File: src/rtl/array_mult_seq.sv
// -----------------------------------------------------------------------------
// array_mult_seq
//   Iterative shift-add multiplier: one partial-product row per clock.
//   Sequential successor to the 4x4 combinational array multiplier.
//   Operands are taken over a valid/ready handshake, multiplied either as
//   unsigned or as two's complement (chosen per transaction by in_signed),
//   and the 2*WIDTH-bit product is returned over a valid/ready handshake.
//
// Parameters
//   WIDTH      operand width in bits, 2..32
//
// Ports
//   clk        rising-edge clock
//   rst_n      asynchronous active-low reset
//   in_valid   operands present on in_a / in_b / in_signed
//   in_ready   block can accept operands (decoded from state only)
//   in_a       multiplicand
//   in_b       multiplier
//   in_signed  1 = both operands two's complement, 0 = both unsigned
//   out_valid  out_p holds a finished product
//   out_ready  consumer takes the product
//   out_p      product, signed or unsigned per the accepted in_signed
// -----------------------------------------------------------------------------
module array_mult_seq #(
    parameter int unsigned WIDTH = 8
) (
    input  logic                 clk,
    input  logic                 rst_n,
    input  logic                 in_valid,
    output logic                 in_ready,
    input  logic [WIDTH-1:0]     in_a,
    input  logic [WIDTH-1:0]     in_b,
    input  logic                 in_signed,
    output logic                 out_valid,
    input  logic                 out_ready,
    output logic [2*WIDTH-1:0]   out_p
);

    generate
        if (WIDTH < 2 || WIDTH > 32) begin : g_width_check
            $fatal(1, "array_mult_seq: WIDTH must be in 2..32");
        end
    endgenerate

    localparam int unsigned CW = $clog2(WIDTH);

    typedef enum logic [1:0] {
        S_IDLE = 2'd0,
        S_CALC = 2'd1,
        S_DONE = 2'd2
    } state_t;

    state_t                 r_state;
    state_t                 w_state_nxt;

    logic [WIDTH-1:0]       r_mag_a;
    logic [WIDTH-1:0]       r_mag_b;
    logic                   r_neg;
    logic [2*WIDTH-1:0]     r_acc;
    logic [CW-1:0]          r_cnt;
    logic [2*WIDTH-1:0]     r_p;

    logic                   w_accept;
    logic                   w_last;
    logic [WIDTH-1:0]       w_mag_a;
    logic [WIDTH-1:0]       w_mag_b;
    logic                   w_neg;
    logic [2*WIDTH-1:0]     w_pp;
    logic [2*WIDTH-1:0]     w_acc_sum;

    // ---------------------------------------------------------------- FSM
    always_ff @(posedge clk or negedge rst_n) begin
        if (!rst_n) begin
            r_state <= S_IDLE;
        end else begin
            r_state <= w_state_nxt;
        end
    end

    always_comb begin
        w_state_nxt = r_state;
        in_ready    = 1'b0;
        out_valid   = 1'b0;
        w_accept    = 1'b0;
        w_last      = 1'b0;
        case (r_state)
            S_IDLE: begin
                in_ready = 1'b1;
                if (in_valid) begin
                    w_accept    = 1'b1;
                    w_state_nxt = S_CALC;
                end
            end
            S_CALC: begin
                if (r_cnt == CW'(WIDTH - 1)) begin
                    w_last      = 1'b1;
                    w_state_nxt = S_DONE;
                end
            end
            S_DONE: begin
                out_valid = 1'b1;
                if (out_ready) begin
                    w_state_nxt = S_IDLE;
                end
            end
            default: begin
                w_state_nxt = S_IDLE;
            end
        endcase
    end

    // ----------------------------------------------------------- datapath
    // The most negative operand negates to 2^(WIDTH-1), which still fits in
    // WIDTH unsigned bits, so magnitudes never need an extra bit.
    always_comb begin
        w_mag_a = (in_signed && in_a[WIDTH-1]) ? -in_a : in_a;
        w_mag_b = (in_signed && in_b[WIDTH-1]) ? -in_b : in_b;
        w_neg   = in_signed && (in_a[WIDTH-1] ^ in_b[WIDTH-1]);
    end

    always_comb begin
        w_pp      = r_mag_b[r_cnt] ? ({{WIDTH{1'b0}}, r_mag_a} << r_cnt) : '0;
        w_acc_sum = r_acc + w_pp;
    end

    always_ff @(posedge clk or negedge rst_n) begin
        if (!rst_n) begin
            r_mag_a <= '0;
            r_mag_b <= '0;
            r_neg   <= 1'b0;
            r_acc   <= '0;
            r_cnt   <= '0;
            r_p     <= '0;
        end else if (w_accept) begin
            r_mag_a <= w_mag_a;
            r_mag_b <= w_mag_b;
            r_neg   <= w_neg;
            r_acc   <= '0;
            r_cnt   <= '0;
        end else if (r_state == S_CALC) begin
            r_acc <= w_acc_sum;
            r_cnt <= r_cnt + CW'(1);
            // The final row is folded in here so the product is ready on the
            // same edge that enters DONE; negating zero yields zero.
            if (w_last) begin
                r_p <= r_neg ? -w_acc_sum : w_acc_sum;
            end
        end
    end

    assign out_p = r_p;

endmodule

File: config.mk
export PLATFORM = asap7
export DESIGN_NAME = array_mult_seq
export DESIGN_NICKNAME = d
export VERILOG_FILES = /design/src/rtl/array_mult_seq.sv
export SDC_FILE = /design/constraint.sdc
export NUM_CORES = 1
export LEC_CHECK = 0
export ABC_AREA = 1
export BUFFER_PORTS_ARGS = -buffer_cell BUFx4_ASAP7_75t_R
export CAP_MARGIN = 40
export CORE_MARGIN = 1
export CORE_UTILIZATION = 30
export CORNER = BC
export DETAILED_ROUTE_END_ITERATION = 10
export GPL_ROUTABILITY_DRIVEN = 0
export HOLD_SLACK_MARGIN = 6.0
export SLEW_MARGIN = 20
export SYNTH_ARGS = -nofsm -noshare
export SYNTH_HDL_FRONTEND = slang
export SYNTH_SLANG_ARGS = --single-unit
export TNS_END_PERCENT = 30
File: constraint.sdc
# times in ps, capacitances in fF
create_clock -name clk -period 510 [get_ports clk]
set_input_delay 25.5 -clock clk [delete_from_list [all_inputs] [get_ports clk]]
set_output_delay 25.5 -clock clk [all_outputs]
set_load 5 [all_outputs]
==> impl_metrics.yaml, run 1 <==
sta:
  timing.clock.skew_ps: 4.154
  slew_headroom: 0.5767
  fmaxAchievable_mhz: 2249
  min_period_over_period: 0.8720
  totalNegativeSetupSlack_ps: 0
  postLayoutSetupSlackWorst_ps: 65.28
  total_count_of_hold_check_failures_in_the_final_report: 0
  final_max_slew_viol_count: 0
  setup-violations-final: 0
  unrepaired_setup_endpoints_after_global_routing: "no"
  layout_min_cycle_time_ps: 444.7
  worst_slew_pin_slew_ps: 135.5
worst_setup_path:
  critical-path-top-cell-by-count: "NAND2x1_ASAP7_75t_R"
  critPathMaxStageDelay_ps: 59
  worst_setup_path_end_kind: "register"
  critPathSlowestCell: "INVx1_ASAP7_75t_R"
  worstPathRequired_ps: 544
  crit_path_cell_trace: "BUFx3, INVx1, OAI21x1, NAND2x2, NAND3x1, NAND2x1, INVx2, NAND2x1, NOR2x1, NAND2x1, NAND2x1, XOR2x2, NAND2x1, NAND3x1, XOR2x2, AO21x1"
  critical_path_arrival_ps: 479
  path_max_fanout: 14
  path_class: "reg2reg"
  critical_path.startpoint_type: "register"
synth:
  ys_warn_count: 1
  yosys.area_share.xor_xnor: 0.07796
  synth_seq_cells: 54
  yosys.area_share.adder: 0
  post_synth_inst_count: 676
  synth_comb_area_leader: "simple AND/OR/NAND/NOR gates"
  synth_compound_gate_area_share: 0.2449
  synthDistinctLibCells: 34
  synth-simple-area-share: 0.3251
  syn-cell-area_sq_um: 80.42
  synth-seq-area-share: 0.2545
  synth_area_per_cell_sq_um: 0.1190
global_route:
  grt_first_pass_wirelength_mm: 2.576
  grt.total_usage: 0.05731
  global_route.overflow_total: 0
  grt_max_degree: 55
  first_global_vias: 5180
placed_design:
  buffer_ports.inserted: 38
  placed_cells: 867
  worst_setup_timing_slack_at_the_placement_stage_ps: 70.19
  placedInstanceArea_sq_um: 88.05
  detailed_placer_s_ending_hpwl_mm: 1.237
layout:
  mostFrequentLayoutCell: "INVx1_ASAP7_75t_R"
  area.growth.synth_to_final_pct: 11.26
  finalInstanceArea_sq_um: 89.48
  diodes: 0
  filler_cell_count: 1323
  layout-drive-gt1-share: 0.1798
  most-common-layout-cells: "INVx1_ASAP7_75t_R, NOR2x1_ASAP7_75t_R, NAND2x1_ASAP7_75t_R"
  register_area_sq_um: 20.47
  multi_input_comb_area_sq_um: 52.11
  total_nets_final: 783
  post_layout_nonfiller_instances: 882
die:
  initial_utilization: 0.3044
  die_area_sq_um: 337.6
  chip_width_um: 18.37
  placement_rows: 60
  design.core.area_sq_um: 264.2
  top_level_ports: 39
  floorplan.die.height_um: 18.37
drt:
  finalWirelength_mm: 1.549
  remaining_drc_errors: 0
  drt-pass1-iter-count: 3
  vias_per_cell: 6.241
  via_count: 5505
  initialDrtViolationCount: 105
  route.detailed.wl_per_inst_um: 1.756
  antenna_violating_nets_remaining: 0
clocking:
  tritoncts: "built"
  worstSkewPairLatency_ps: 48
  cts.clk_slew.worst_paths_ps: 23
  clockBufferDepth: 2
  cts.sink_count: 54
  numCtsBuffers: 5
  ctsHtreeMaxLevel: 2
  ctsResizeCount: 0
  cts-root-buf: "BUFx4_ASAP7_75t_R"
outcome:
  status: "finished clean"
hold_path:
  worst_hold_path_type: "in2async"
power:
  total_power_mw: 1.677
  vdd_ir_max_uv: 5697
  static-leakage-power_nw: 47.15
  p_per_area_mw_per_mm2: 18740
job:
  max_cap_violations: 0
==> state kept, by name, indices dropped and copies added (netlist names) <==
signal   cells
out_p       16
r_acc       16
r_cnt        3
r_mag_a      8
r_mag_b      8
r_neg        1
r_state      2
==> worst max-delay path, delay by kind of cell (launching register included) <==
family | cells | cell delay, ps
simple gates | 9 | 172
flops | 1 | 41
buf+inv | 3 | 101
compound gates | 2 | 53
xor+xnor | 2 | 57
==> layout make-up <==
type / count / area share
clock inverter: 1 / 0.001141
inverter: 118 / 0.05915
tie: 54 / 0.02640
tap: 120 / 0.03911
clock buffer: 6 / 0.008310
sequential: 54 / 0.2288
timing repair buffer: 51 / 0.05475
multi-input combinational: 478 / 0.5824
==> timing repair <==
action | CTS | global route
setup buffers | 0 | 0
hold buffers | 8 | 0
endpoints found under the hold margin | 51 | 0
==> kinds of logic after synthesis <==
family / count (synthesis)
AND/OR/NAND/NOR: 261
buffers and inverters: 143
AO/OA/AOI/OAI: 178
XOR/XNOR: 39
other: 1
flip-flops: 54
==> synth_stat cells <==
cell type                count  share of area
INVx1_ASAP7_75t_R          112          0.061
NOR2x1_ASAP7_75t_R         106           0.12
NAND2x1_ASAP7_75t_R         87          0.095
AOI21x1_ASAP7_75t_R         59          0.086
DFFASRHQNx1_ASAP7_75t_R     54           0.25
OAI21x1_ASAP7_75t_R         50          0.073
AO21x1_ASAP7_75t_R          38          0.041
XOR2x2_ASAP7_75t_R          30          0.060
BUFx2_ASAP7_75t_R           18          0.016
AO32x1_ASAP7_75t_R          17          0.025
NAND3x1_ASAP7_75t_R         17          0.034
NOR3x1_ASAP7_75t_R          13          0.026
AND3x1_ASAP7_75t_R           9         0.0098
NOR2x2_ASAP7_75t_R           9          0.016
OA21x2_ASAP7_75t_R           9          0.011
XNOR2x2_ASAP7_75t_R          8          0.016
AND2x2_ASAP7_75t_R           7         0.0076
NAND2x2_ASAP7_75t_R          6          0.011
INVx2_ASAP7_75t_R            5         0.0036
BUFx6f_ASAP7_75t_R           4         0.0073
BUFx12f_ASAP7_75t_R          2         0.0065
OAI22x1_ASAP7_75t_R          2         0.0036
OR3x1_ASAP7_75t_R            2         0.0022
OR4x1_ASAP7_75t_R            2         0.0025
AND4x1_ASAP7_75t_R           1         0.0013
AO21x2_ASAP7_75t_R           1         0.0013
AO22x1_ASAP7_75t_R           1         0.0016
AO31x2_ASAP7_75t_R           1         0.0029
BUFx3_ASAP7_75t_R            1         0.0011
INVx5_ASAP7_75t_R            1         0.0013
NOR3x2_ASAP7_75t_R           1         0.0036
OR2x2_ASAP7_75t_R            1         0.0011
TIEHIx1_ASAP7_75t_R          1        0.00054
XOR2x1_ASAP7_75t_R           1         0.0022
==> power breakdown <==
part           internal, mW  total [mW]  switching [mW]
clock                0.0387      0.0948          0.0561
sequential            0.248       0.327          0.0797
combinational         0.471        1.25           0.784
total                 0.758        1.68           0.919
==> metrics by stage <==
stage	util	hold slack [ps]
6_report	0.3387	4.024
5_1_grt	0.3387	6.083
4_1_cts	0.3387	7.393
3_5_place_dp	0.3333	41.11
3_3_place_gp	0.3333	40.82
2_1_floorplan	-	8.597
==> final timing paths <==
kind | end | cells after the start | slack [ps] | from
hold reg to reg | out_p[1] | 2 | 49 | out_p[1]
setup reg to reg | out_p[11] | 16 | 65 | r_cnt[2]
min in group clk | r_state[1] | 4 | 8 | out_ready
max in group asynchronous | r_acc[14] | 2 | 472 | rst_n
hold / removal | r_acc[8] | 2 | 4 | rst_n
setup / recovery | out_p[11] | 16 | 65 | r_cnt[2]
==> per-layer routing <==
metal | GRT usage | routed length, um | up-vias
M4 | 0.01385 | 91 | 21
M2 | 0.1374 | 656 | 3055
M7 | 0 | 0 | -
M5 | 0.007567 | 17 | 0
M3 | 0.1190 | 783 | 167
M1 | - | - | 2262
M6 | 0 | 0 | 0
Note: power is estimated with default switching activity, not from simulation.
==> run 2, diff against run 1 <==
- CORE_UTILIZATION: 30 -> 62
- PLACE_DENSITY: not set -> 0.83
==> run 2 against run 1 <==
Compared with the run above:
- the run now ends with hold timing unresolved
- final cell count shrank 4.1%
- power increased by 0.75%
- cell area decreased by 0.73%
- sequential share of layout area rose by 0.17 points
- routed wire length decreased by 1.3%
- fmax rose by 0.43%
- hold slack worse by 11 ps
- sequential power grew 3%
- sequential cell count is the same
- critical path type unchanged
- critical endpoint is now out_p[12]
==> impl_metrics.yaml, run 2 (synthesis results as in run 1) <==
power:
  clock_power_share: 0.054
  power_frac_seq: 0.200
  power.net_switching_mw: 0.9328
  p_per_area_mw_per_mm2: 19020
  internal-power_mw: 0.7567
  switching_share: 0.5521
  vdd_ir_max_uv: 6298
  comb_power_share: 0.746
  static-leakage-power_nw: 47.38
die:
  initial_utilization: 0.6406
  top_level_ports: 39
  chip_width_um: 13.39
  placement_rows: 41
  floorplan.die.height_um: 13.39
  die_area_sq_um: 179.3
  design.core.area_sq_um: 125.5
layout:
  register_area_sq_um: 20.47
  finalInstanceArea_sq_um: 88.82
  most-common-layout-cells: "INVx1_ASAP7_75t_R, NOR2x1_ASAP7_75t_R, NAND2x1_ASAP7_75t_R"
  area.growth.synth_to_final_pct: 10.44
  post_layout_nonfiller_instances: 846
  multi_input_comb_area_sq_um: 52.11
  mostFrequentLayoutCell: "INVx1_ASAP7_75t_R"
  diodes: 0
  filler_cell_count: 683
  total_nets_final: 784
  layout-drive-gt1-share: 0.1819
global_route:
  grt_first_pass_wirelength_mm: 2.557
  first_global_vias: 5501
  grt.total_usage: 0.1089
  global_route.overflow_total: 0
  grt_max_degree: 55
clocking:
  ctsResizeCount: 0
  clockBufferDepth: 2
  cts.clk_slew.worst_paths_ps: 23
  cts.sink_count: 54
  ctsHtreeMaxLevel: 2
  worstSkewPairLatency_ps: 46
  numCtsBuffers: 5
  tritoncts: "built"
  cts-root-buf: "BUFx4_ASAP7_75t_R"
drt:
  detailroute.wirelength.m4_um: 106
  route.detailed.wl_per_inst_um: 1.807
  finalWirelength_mm: 1.529
  remaining_drc_errors: 0
  detailroute.wirelength.m3_um: 875
  routedLengthm2_um: 529
  antenna_violating_nets_remaining: 0
  vias_per_cell: 6.706
  drt-pass1-iter-count: 4
  via_count: 5673
  initialDrtViolationCount: 112
worst_setup_path:
  path_max_fanout: 20
  critical_path_arrival_ps: 478
  path_class: "reg2reg"
  critical_path.startpoint_type: "register"
  worst_setup_path_end_kind: "register"
  worstPathRequired_ps: 545
sta:
  unrepaired_setup_endpoints_after_global_routing: "no"
  final_max_slew_viol_count: 0
  layout_min_cycle_time_ps: 442.8
  fmaxAchievable_mhz: 2258
  slew_headroom: 0.3990
  total_count_of_hold_check_failures_in_the_final_report: 2
  final.hold.worst_slack_ps: -7.365
  timing.clock.skew_ps: 3.924
  totalNegativeSetupSlack_ps: 0
  worst_slew_pin_slew_ps: 192.3
  setup-violations-final: 0
  min_period_over_period: 0.8683
placed_design:
  placed_cells: 829
  buffer_ports.inserted: 38
  placedInstanceArea_sq_um: 87.09
  detailed_placer_s_ending_hpwl_mm: 1.251
job:
  max_cap_violations: 0
outcome:
  status: "finished with violations"
  failing_checks: "hold timing"
hold_path:
  worst_hold_path_type: "in2async"
[run 2: changes by cell type in the layout (fill, tap and decap cells not counted), sizes merged]
cell / change
BUF: +1
CKINVDC: +1
[run 2: area by class of cell]
type / count / share of cell area
clock buffer: 6 / 0.007715
clock inverter: 2 / 0.004432
inverter: 118 / 0.05959
multi-input combinational: 478 / 0.5867
sequential: 54 / 0.2305
tap: 82 / 0.02692
tie: 54 / 0.02659
timing repair buffer: 52 / 0.05762
[run 2: timing repair]
| action | in CTS | in global routing |
|---|---|---|
| endpoints found under the hold margin | 59 | 0 |
| hold buffers | 9 | 0 |
| setup buffers | 0 | 0 |
[run 2: final timing paths]
path                          start          to  slack [ps]  cells after the start
max reg2reg                r_cnt[0]   out_p[12]          67                     18
max                        r_cnt[0]   out_p[12]          67                     18
max in group asynchronous     rst_n    r_acc[2]         454                      2
min in group clk            in_a[0]  r_mag_a[0]           9                      3
min                           rst_n    r_acc[9]          -7                      2
min reg2reg                out_p[1]    out_p[1]          50                      2
[run 2: metrics by stage]
stage / hold WS [ps] / utilization / worst slack [ps] / power, mW
6_report: -7.365 / 0.7075 / 67.18 / 1.690
5_1_grt: 7.273 / 0.7075 / 50.83 / 1.751
4_1_cts: 6.811 / 0.7075 / 70.67 / 1.687
3_5_place_dp: 40.82 / 0.6937 / 73.05 / 1.594
3_3_place_gp: 41.49 / 0.6919 / 79.77 / 1.573
2_1_floorplan: 8.597 / - / 140.6 / 1.470
[run 2: power by group through the flow]
stage	Clock (mW)	Combinational, mW	Sequential, mW
6_report	0.0913	1.26	0.338
5_1_grt	0.0967	1.31	0.343
4_1_cts	0.0923	1.26	0.338
3_5_place_dp	0	1.25	0.342
3_3_place_gp	0	1.23	0.341
2_1_floorplan	0	1.16	0.311
[run 2: critical path, stage by stage (launching register included)]
cell and delay (ps):
DFFASRHQNx1_ASAP7_75t_R 79, INVx5_ASAP7_75t_R 29, NAND2x1_ASAP7_75t_R 17, NAND2x1_ASAP7_75t_R 11, INVx1_ASAP7_75t_R 10, OAI21x1_ASAP7_75t_R 18, NAND2x2_ASAP7_75t_R 36, NAND2x1_ASAP7_75t_R 16
NAND2x1_ASAP7_75t_R 17, OAI21x1_ASAP7_75t_R 25, INVx1_ASAP7_75t_R 14, AOI21x1_ASAP7_75t_R 12, AOI21x1_ASAP7_75t_R 23, NOR2x2_ASAP7_75t_R 13, XOR2x2_ASAP7_75t_R 34, NOR2x2_ASAP7_75t_R 11
AOI21x1_ASAP7_75t_R 20, XOR2x1_ASAP7_75t_R 21, AO21x2_ASAP7_75t_R 16
[run 2: routing by layer]
| layer | part of all wire | track usage | up-vias |
|---|---|---|---|
| M7 | 0 | 0 | - |
| M6 | 0 | 0 | 0 |
| M5 | 0.011 | 0.01677 | 0 |
| M4 | 0.069 | 0.01984 | 24 |
| M3 | 0.57 | 0.2586 | 230 |
| M2 | 0.35 | 0.2263 | 3154 |
| M1 | - | - | 2265 |
==> run 3, diff against run 2 <==
- CORE_UTILIZATION: 62 -> 25
- PLACE_DENSITY: 0.83 -> not set
==> run 3 against run 2 <==
Compared with the run above:
- the flow now finishes without violations
- highest routed layer unchanged
- power is 0.61% lower
- combinational power hardly changed
- largest cell class unchanged
- critical path depth is 2 higher
- non-clock buffer count is 1 higher
- register-to-register slack worse by 11 ps
- fmax is 2.5% lower
- clock skew is 0.57 ps higher
- final cell count is 6.0% higher
- global-route usage is 5.9 points lower
- largest power group unchanged
- first-iteration DRC count is 7.1% higher
- hold slack better by 15 ps
==> impl_metrics.yaml, run 3 (synthesis results as in run 1) <==
outcome:
  status: "finished clean"
global_route:
  global_route.overflow_total: 0
  first_global_vias: 5193
  grt.total_usage: 0.04950
  grt_first_pass_wirelength_mm: 2.534
  grt_max_degree: 55
drt:
  finalWirelength_mm: 1.553
  route.detailed.wl_per_inst_um: 1.731
  initialDrtViolationCount: 120
  via_count: 5542
  vias_per_cell: 6.178
  antenna_violating_nets_remaining: 0
  drt-pass1-iter-count: 4
  remaining_drc_errors: 0
sta:
  slew_headroom: 0.5592
  total_count_of_hold_check_failures_in_the_final_report: 0
  layout_min_cycle_time_ps: 454.0
  fmaxAchievable_mhz: 2203
  totalNegativeSetupSlack_ps: 0
  setup-violations-final: 0
  unrepaired_setup_endpoints_after_global_routing: "no"
  worst_slew_pin_slew_ps: 141.1
  timing.clock.skew_ps: 4.491
  final_max_slew_viol_count: 0
  min_period_over_period: 0.8902
die:
  chip_width_um: 19.94
  floorplan.die.height_um: 19.94
  design.core.area_sq_um: 318.5
  initial_utilization: 0.2525
  placement_rows: 66
  die_area_sq_um: 397.4
  top_level_ports: 39
layout:
  area.growth.synth_to_final_pct: 11.97
  diodes: 0
  total_nets_final: 785
  filler_cell_count: 1512
  final_core_util: 0.2827
  layout-drive-gt1-share: 0.1830
  mostFrequentLayoutCell: "INVx1_ASAP7_75t_R"
  most-common-layout-cells: "INVx1_ASAP7_75t_R, NOR2x1_ASAP7_75t_R, NAND2x1_ASAP7_75t_R"
clocking:
  worstSkewPairLatency_ps: 47
  numCtsBuffers: 5
  clockBufferDepth: 2
  cts.sink_count: 54
  tritoncts: "built"
  cts-root-buf: "BUFx4_ASAP7_75t_R"
  cts.clk_slew.worst_paths_ps: 25
  ctsHtreeMaxLevel: 2
  ctsResizeCount: 0
worst_setup_path:
  path_class: "reg2reg"
  path_max_fanout: 20
  worstPathRequired_ps: 544
  rr_endpoint: "out_p[13]"
  reg2reg_setup_slack_ps: 56
  r2r_start: "r_cnt[0]"
  worst_case_reg_to_reg_path_depth: 20
  critical_path_arrival_ps: 488
  critical_path.startpoint_type: "register"
  worst_setup_path_end_kind: "register"
power:
  static-leakage-power_nw: 47.28
  p_per_area_mw_per_mm2: 18650
  vdd_ir_max_uv: 3348
job:
  max_cap_violations: 0
placed_design:
  detailed_placer_s_ending_hpwl_mm: 1.254
  buffer_ports.inserted: 38
hold_path:
  worst_hold_path_type: "in2reg"
  worstHoldStart: "in_a[0]"
  holdPathStages: 3
  worstHoldEndpoint: "r_mag_a[0]"
run 3: changes by cell type in the layout (fill, tap and decap cells not counted):
cell and delta:
INVx5_ASAP7_75t_R +1, BUFx2_ASAP7_75t_R +2, INVx3_ASAP7_75t_R -1, BUFx3_ASAP7_75t_R +1, CKINVDCx5p33_ASAP7_75t_R -1, BUFx8_ASAP7_75t_R -1
run 3: per-layer routing:
layer / part of all wire / global-route usage / routed length (um) / up-vias
M7: 0 / 0 / 0 / -
M6: 0 / 0 / 0 / 0
M5: 0.014 / 0.006251 / 22 / 0
M4: 0.055 / 0.01328 / 86 / 25
M3: 0.49 / 0.09946 / 755 / 184
M2: 0.44 / 0.1205 / 688 / 3067
M1: - / - / - / 2266
run 3: area by class of cell:
type,count,area (sq um),share of cell area
Clock buffer,7,0.8165,0.009067
Clock inverter,1,0.1021,0.001133
Tap cell,132,3.849,0.04275
Sequential cell,54,20.47,0.2273
Inverter,118,5.293,0.05878
Timing Repair Buffer,53,5.045,0.05602
Multi-Input combinational cell,478,52.11,0.5787
Tie cell,54,2.362,0.02623
run 3: worst max-delay path: stages, from the launching register on:
cell and delay (ps):
DFFASRHQNx1_ASAP7_75t_R 87, INVx5_ASAP7_75t_R 32, NAND2x1_ASAP7_75t_R 17, NAND2x1_ASAP7_75t_R 11, INVx1_ASAP7_75t_R 10, OAI21x1_ASAP7_75t_R 19, NAND2x2_ASAP7_75t_R 36, NAND3x1_ASAP7_75t_R 19
NAND2x1_ASAP7_75t_R 27, INVx2_ASAP7_75t_R 16, NAND2x1_ASAP7_75t_R 16, NOR2x1_ASAP7_75t_R 14, NAND2x1_ASAP7_75t_R 17, NAND2x1_ASAP7_75t_R 9, XOR2x2_ASAP7_75t_R 30, INVx1_ASAP7_75t_R 12
NAND2x1_ASAP7_75t_R 17, OAI21x1_ASAP7_75t_R 12, AOI21x1_ASAP7_75t_R 15, OAI21x1_ASAP7_75t_R 8, NAND2x1_ASAP7_75t_R 10
run 3: what timing repair did:
action,CTS,global route
setup buffers,0,0
hold endpoints to repair,59,3
hold buffers,8,2
run 3: report_power, final:
group / leakage, nW / switching, mW / total [mW] / internal (mW)
clock: 0.734 / 0.0555 / 0.0968 / 0.0412
combinational: 40.5 / 0.775 / 1.25 / 0.472
sequential: 6.00 / 0.0872 / 0.335 / 0.248
run 3: per-stage QoR:
stage	hold WS (ps)	power, mW	std cells	instance area [sq um]	setup slack [ps]
finish	7.910	1.679	897	90.05	56.00
global route	6.577	1.754	897	90.05	33.56
CTS	7.103	1.689	895	89.90	57.86
detailed placement	42.97	1.590	879	88.40	61.59
global placement	43.80	1.585	879	88.40	68.13
floorplan	8.597	1.470	729	82.74	140.6
run 3: how the worst max path moves through the flow:
stage	startpoint	cells past startpoint	slack [ps]	endpoint
2_1_floorplan	r_cnt[0]	17	141	out_p[12]
3_3_place_gp	r_cnt[0]	20	68	out_p[13]
3_5_place_dp	r_cnt[0]	18	62	out_p[11]
4_1_cts	r_cnt[0]	18	58	out_p[11]
5_1_grt	r_cnt[0]	20	34	out_p[13]
6_report	r_cnt[0]	20	56	out_p[13]
